==> src/rtl/sdram_rr_arbiter.sv <==
// Round-robin arbiter sharing one SDRAM controller channel between four clients.
// Define SDRAM_ARB_PRIO0_EN to give client 0 absolute priority over clients 1-3.
module sdram_rr_arbiter #(
  parameter int unsigned ADDR_BITS = 22
) (
  input  logic                   clk,
  input  logic                   reset,
  input  logic [3:0]             cl_req_i,
  input  logic [3:0]             cl_we_i,
  input  logic [4*ADDR_BITS-1:0] cl_addr_i,
  input  logic [63:0]            cl_wdata_i,
  output logic [3:0]             cl_ack_o,
  output logic [15:0]            cl_rdata_o,
  output logic                   mem_req_o,
  output logic                   mem_we_o,
  output logic [ADDR_BITS-1:0]   mem_addr_o,
  output logic [15:0]            mem_wdata_o,
  input  logic                   mem_busy_i,
  input  logic [15:0]            mem_rdata_i
);

  localparam int unsigned NCLI = 4;

  typedef enum logic [1:0] {StIdle, StIssue, StWait, StRelease} state_e;

  state_e                 state_q;
  logic [1:0]             grant_q;
  logic [1:0]             last_grant_q;
  logic [3:0]             cl_ack_q;
  logic [15:0]            cl_rdata_q;
  logic                   mem_req_q;
  logic                   mem_we_q;
  logic [ADDR_BITS-1:0]   mem_addr_q;
  logic [15:0]            mem_wdata_q;

  logic                   prio0;
  logic                   win_valid;
  logic [1:0]             winner;
  logic [1:0]             rr_idx;
  logic                   we_sel;
  logic [ADDR_BITS-1:0]   addr_sel;
  logic [15:0]            wdata_sel;

`ifdef SDRAM_ARB_PRIO0_EN
  assign prio0 = cl_req_i[0];
`else
  assign prio0 = 1'b0;
`endif

  // Search starts just past the last round-robin winner and wraps modulo four.
  always_comb begin
    win_valid = 1'b0;
    winner    = 2'd0;
    rr_idx    = 2'd0;
    if (prio0) begin
      win_valid = 1'b1;
    end else begin
      for (int unsigned k = 1; k <= NCLI; k++) begin
        rr_idx = last_grant_q + 2'(k);
        if (!win_valid && cl_req_i[rr_idx]) begin
          win_valid = 1'b1;
          winner    = rr_idx;
        end
      end
    end
  end

  always_comb begin
    we_sel    = 1'b0;
    addr_sel  = '0;
    wdata_sel = '0;
    for (int unsigned i = 0; i < NCLI; i++) begin
      if (winner == 2'(i)) begin
        we_sel    = cl_we_i[i];
        addr_sel  = cl_addr_i[i*ADDR_BITS +: ADDR_BITS];
        wdata_sel = cl_wdata_i[i*16 +: 16];
      end
    end
  end

  always_ff @(posedge clk) begin
    if (reset) begin
      state_q      <= StIdle;
      grant_q      <= 2'd0;
      last_grant_q <= 2'd3;
      cl_ack_q     <= '0;
      cl_rdata_q   <= '0;
      mem_req_q    <= 1'b0;
      mem_we_q     <= 1'b0;
      mem_addr_q   <= '0;
      mem_wdata_q  <= '0;
    end else begin
      case (state_q)
        StIdle: begin
          if (win_valid) begin
            grant_q     <= winner;
`ifdef SDRAM_ARB_PRIO0_EN
            if (winner != 2'd0) last_grant_q <= winner;
`else
            last_grant_q <= winner;
`endif
            mem_we_q    <= we_sel;
            mem_addr_q  <= addr_sel;
            mem_wdata_q <= wdata_sel;
            mem_req_q   <= 1'b1;
            state_q     <= StIssue;
          end
        end
        // Channel busy is not yet meaningful in the cycle mem_req rises.
        StIssue: state_q <= StWait;
        StWait: begin
          if (!mem_busy_i) begin
            if (!mem_we_q) cl_rdata_q <= mem_rdata_i;
            cl_ack_q  <= 4'(1) << grant_q;
            mem_req_q <= 1'b0;
            state_q   <= StRelease;
          end
        end
        StRelease: begin
          cl_ack_q <= '0;
          state_q  <= StIdle;
        end
        default: state_q <= StIdle;
      endcase
    end
  end

  assign cl_ack_o    = cl_ack_q;
  assign cl_rdata_o  = cl_rdata_q;
  assign mem_req_o   = mem_req_q;
  assign mem_we_o    = mem_we_q;
  assign mem_addr_o  = mem_addr_q;
  assign mem_wdata_o = mem_wdata_q;

endmodule

==> config.mk <==
export PLATFORM = ihp-sg13g2
export DESIGN_NAME = sdram_rr_arbiter
export DESIGN_NICKNAME = d
export VERILOG_FILES = /design/src/rtl/sdram_rr_arbiter.sv
export SDC_FILE = /design/constraint.sdc
export NUM_CORES = 1
export LEC_CHECK = 0
export BUFFER_PORTS_ARGS = -buffer_cell sg13g2_buf_2
export CAP_MARGIN = 25
export CORE_ASPECT_RATIO = 1.1
export CORE_MARGIN = 20
export CORE_UTILIZATION = 35
export CTS_CLUSTER_DIAMETER = 150
export DETAILED_ROUTE_END_ITERATION = 10
export MAX_ROUTING_LAYER = Metal4
export RECOVER_POWER = 100
export SYNTH_ARGS = -nofsm -noshare
export SYNTH_HDL_FRONTEND = slang
export SYNTH_SLANG_ARGS = --single-unit
==> constraint.sdc <==
create_clock -name clk -period 2.3 [get_ports clk]
set_input_delay 0.46 -clock clk [delete_from_list [all_inputs] [get_ports clk]]
set_output_delay 0.46 -clock clk [all_outputs]
set_load 0.05 [all_outputs]
---- Word-level counts from Yosys, hierarchy flattened ----
Index checks and enable logic that the tools add are counted.
operators by class
  add/sub/neg operators ................... 3
  multiply operators ...................... 0
  divide/modulo/power cells ............... 0
  $lt $le $gt $ge ......................... 4
  eq/ne operators ......................... 8
  shifts and indexed selects .............. 1
  multiplexer cells ....................... 36
  bitwise logic cells ..................... 2
  reduce and logical (&&, ||, !) cells .... 15
operators by type and width
  cell                 count
  $mux 22              4
  $mux 16              4
  $mux 1               14
  $lt 2x3->1 const B   4
  $mux 2               6
  $bmux 1 s2           4
  $eq 2x2->1 const B   4
  $pmux 2 s4           1
  $pmux 4 s2           1
  $reduce_and 2->1     3
  $reduce_and 3->1     2
  $add 2x2->2 const B  2
  $eq 2x1->1 const B   2
  $logic_not 2->1      2
  $mux 4               1
  $reduce_bool 2->1    2
  $shl 1x2->4 const A  1
  $logic_and 1x1->1    3
  $logic_not 1->1      3
  $add 2x1->2 const B  1
  $ne 2x1->1 const B   1
  $ne 2x2->1 const B   1
  $not 1->1            2
  $pmux 1 s2           1
storage, ports and cells
  register bits ........................... 66
  latch bits .............................. 0
  RAM bits ................................ 0
  bits in read-only memories .............. 0
  bits of input ports ..................... 179
  output and inout port bits .............. 60
  memories ................................ 0

---- Depth between registers and ports, before layout ----
  depth after elaboration ................. 18
  depth in mapped cells ................... 9
  mapped depth without buffers ............ 5

---- Worst setup path before layout ----
OpenSTA, ideal clock, no wires.
  path type ............................... input port to flip-flop
  start ................................... input port cl_req_i[3]
  end ..................................... register mem_addr_q[10], in the netlist mem_addr_o[10]
  library setup time ...................... 0.124 ns
  data arrival time ....................... 1.192 ns
  data required time ...................... 2.176 ns
  slack ................................... 0.984 ns
  stages on the path ...................... 8
  path buffers ............................ 3
  cell sequence ........................... buf_8 -> nor2b_2 -> a21o_1 -> a221oi_1 -> buf_8 -> buf_16 -> o21ai_1 -> a21oi_1
on the way
  word-level cells in the longest chain between the ends .. 17
  elaborated cells between the ends (all ways) .. 31
  classes of those cells .................. 3 x eq/ne; 20 x mux; 8 x reduce/logical
RTL lines
  what                          line  RTL
  from (decl)                   8     input logic [3:0] cl_req_i,
  $bmux 1 s2                    60    if (!win_valid && cl_req_i[rr_idx]) begin
  $mux 1 (implied by the code)  60
  $mux 1                        60
  $logic_not 1->1               60
  $logic_and 1x1->1             60
  $mux 1                        60
  $logic_not 1->1               60
  $logic_and 1x1->1             60
  $mux 1                        60
  $logic_not 1->1               60
  $logic_and 1x1->1             60
  $mux 2                        60
  $logic_not 2->1               73    if (winner == 2'(i)) begin
  $mux 22 (4 in series)         73
  to (signal assigned)          103   mem_addr_q <= addr_sel;
  to (decl)                     33    logic [ADDR_BITS-1:0] mem_addr_q;
Several ways; a longest one is shown, not always the timed one. The select of a mux whose other input is x is not followed.
A chain may end at the register's enable or synchronous reset.

---- Worst setup path in the final report ----
  start ................................... input port cl_req_i[2]
  end ..................................... register mem_addr_q[4], in the netlist mem_addr_o[4]
Same word-level chain as after synthesis.

==> metrics.md <==
| Metric | Value |
|---|---|
| Top Ports | 239 |
| Area of the core | 21,600 um^2 |
| Die width | 183 um |
| Detailed placement HPWL | 21,400 um |
| Post-Route WL | 25,200 um |
| Detail Route Antenna Nets | 0 |
| IO Port Bufs | 238 |
| CTS tree | built |
| Fmax | 0.578 GHz |
| CTS sink cnt | 66 |
| Vert. Die Dim | 198 um |
| Number of diodes | 0 |
| Final period util | 75.2% |
| Critical Path AT | 1.88 ns |
| Headroom to the max-slew limit | 79.5% |
| Critical path class | input pin to flip-flop |
| CP dominant cell by count | buf_1 |
| Vias in the first global route | 5,059 |
| Crit-path max FO | 8 |
| Starting density of the core | 36.6% |
| H-tree levels | 4 |
| Largest delay share family, worst path | buffers and inverters |
| PnR worst setup slack | 0.571 ns |
| DR WL/cell | 28.8 um |
| Vias per cell | 5.61 |
| Worst Hold Slack | 0.297 ns |
| Yosys warnings | 1 |
| Reg clk slew, reported paths | 0.03 ns |
| DRC errors left | 0 |
| Final setup violating endpoints | 0 |
| CTS max path bufs | 2 |
| PostCTS Resize Cnt | 0 |
| Post-synth cell types | 34 |
| Max Cap Viol | 0 |
| Critical Path Source Type | input pin |
| PD cells | 444 nW/um^2 |
| Routed Metal4 length | 1250 um |
| Mapped Cells | 522 |
| Yosys reg bits | 66 |
| Worst skew pair latency | 0.29 ns |
| Drt first pass iters | 5 |
| CTS buffer count | 17 |
| Seq/Total Area, Yosys | 40.9% |
| Metal3 wire length | 9990 um |
| CTS Hold Buffers Added | 0 |
| Setup crit end kind | flip-flop |
| Largest net degree at the start of global routing | 17 |
| Leak | 721 nW |
| IR drop worst, VDD | 0.00668 V |
| Root Buffer | buf_8 |
| Setup TNS Final | 0 ns |
| Hold Vio Cnt, Final | 0 |
| CP cell instances | buf_1 > nor2_1 > and2_1 > nor3_1 > buf_1 > buf_1 > o21ai_1 > a21oi_1 |
| HP Class | flip-flop to flip-flop |
| Failing checks | max-fanout violations |
| Global route overflow | 0 |
| Crit path buffers/inverters | 3 |
| Place WS | 0.476 ns |
| Top post-synthesis cells by area | dfrbpq_1 (41%), a21oi_1 (11%), o21ai_1 (10%), a221oi_1 (7.3%), and3_1 (4.8%) |
| Post-CTS Setup Inserts | 0 |
| Overall power | 4.87 mW |
| Num tapcells | 0 |
| Placed Area | 10,300 um^2 |
| Total number of vias | 4,912 |
| First-pass GRT wire length | 37,000 um |
| Post-layout minimum cycle time | 1.73 ns |
| Max-fanout violation count | 1 |
| RePlAce Congestion | 0.790 |
| Critical Path RT | 2.45 ns |
| Die ar. | 36,200 um^2 |
| Area delta synth->final | 38.7% |
| Fraction of synthesized cell area taken by the top area cell type | 40.9% |
| Initial DRC count | 379 |
| Slowest-stage cell, CP | nor3_1 |
| Design Area, Final | 11,000 um^2 |
| Row cnt | 40 |
| Metal2 WL | 14,000 um |
| Slew Limit Fails | 0 |
| Status | complete, but fails checks |
| Worst slew pin tran | 0.514 ns |
| Cell taking the most area after synthesis | dfrbpq_1 |
| Unrepaired setup endpoints after global routing | false |
| Max stage delay on crit path | 0.38 ns |
| Fin Clk Skew | 0.00827 ns |
| GRT Total Usage | 12.9% |
| Share of layout cells above drive strength 1 | 25.4% |
| Initial antenna violation count | 0 |
| Syn_area_per_cell | 15.1 um^2 |
| Final net count | 1,042 |
| Post-Syn Area | 7910 um^2 |
-- path summary, 6_finish.rpt --
path              startpoint  slack, ns  cells after the start              to
max              cl_req_i[2]       0.57                      8   mem_addr_o[4]
min            cl_rdata_o[5]       0.30                      2   cl_rdata_o[5]
max reg2reg  last_grant_q[1]       0.69                      8  mem_addr_o[21]
min reg2reg    cl_rdata_o[5]       0.30                      2   cl_rdata_o[5]
-- where the power goes --
part / internal [mW] / switching (mW) / total, mW
combinational: 0.440 / 0.982 / 1.42
sequential: 1.85 / 0.0888 / 1.94
clock: 1.06 / 0.448 / 1.51
-- per-stage QoR --
step	instances	utilization, %
after global placement	844	47.5
after global routing	875	50.7
after floorplan	587	-
final	875	50.7
after CTS	875	51.4
after detailed placement	844	47.5
-- cell families (layout without fill, tap and decap cells) --
kind of cell | after synthesis | count (layout) | synth area share, %
compound gates | 237 | 237 | 30.8
flops | 66 | 66 | 40.9
mux | 1 | 1 | 0.252
xor+xnor | 1 | 1 | 0.184
buf+inv | 105 | 393 | 14.0
simple gates | 111 | 111 | 13.8
other cells | 1 | 66 | 0.0918
-- cell usage in the layout (no fill, tap or decap), drive strengths merged --
cell and n:
a221oi 40, or2 2, a22oi 6, tiehi 66
o21ai 87, dfrbpq 66, inv 62, xnor2 1
and3 40, nand2b 1, a21oi 103, nand2 40
nor2b 3, nor3 2, and2 5, nor2 15
mux2 1, buf 331, nand3 2, or3 1
a21o 1
-- area by class of cell --
| type | instances | area, um^2 |
|---|---|---|
| clock inverters | 14 | 76.2 |
| inverters | 48 | 261 |
| tie cells | 66 | 479 |
| clock buffers | 17 | 749 |
| repair buffers | 314 | 2620 |
| flip-flops and latches | 66 | 3230 |
| fillers | 1349 | 10700 |
| multi-input cells | 350 | 3550 |
-- state kept, by name, summed over array words and instances (netlist names) --
register / cells
mem_wdata_o: 16
state_q: 2
mem_addr_o: 22
grant_q: 2
last_grant_q: 2
mem_req_o: 1
cl_rdata_o: 16
mem_we_o: 1
cl_ack_o: 4
-- metal layers --
layer	up-vias	part of all wire, %	global-route usage [%]
Metal1	2534	-	-
Metal2	2194	55	25.4
Metal3	184	40	13.2
Metal4	0	5.0	0.112
Metal5	-	0	-
-- worst register-to-register path, stage by stage (launching register included) --
cell and delay, ns:
dfrbpq_1 0.21, buf_1 0.17, mux2_2 0.22, and2_2 0.09, a221oi_1 0.08, buf_1 0.28
buf_1 0.24, o21ai_1 0.11, a21oi_1 0.09
-- synthesized netlist by cell type --
master	number
tiehi	1
and2_1	3
mux2_2	1
inv_1	48
nand3_1	2
buf_16	3
a21oi_2	10
buf_4	22
buf_8	7
nor2_2	3
a21oi_1	93
buf_1	9
or3_1	1
nand2_2	1
nor3_1	1
buf_2	14
dlygate4sd2_1	1
a21o_1	1
nand2_1	39
nor2b_1	2
nor3_2	1
nor2_1	12
and3_2	10
dfrbpq_1	66
or2_1	2
nand2b_2	1
dlygate4sd1_1	1
a221oi_1	40
and2_2	2
a22oi_1	6
o21ai_1	87
and3_1	30
nor2b_2	1
xnor2_1	1
No activity file was read; power rests on OpenSTA's default activity.
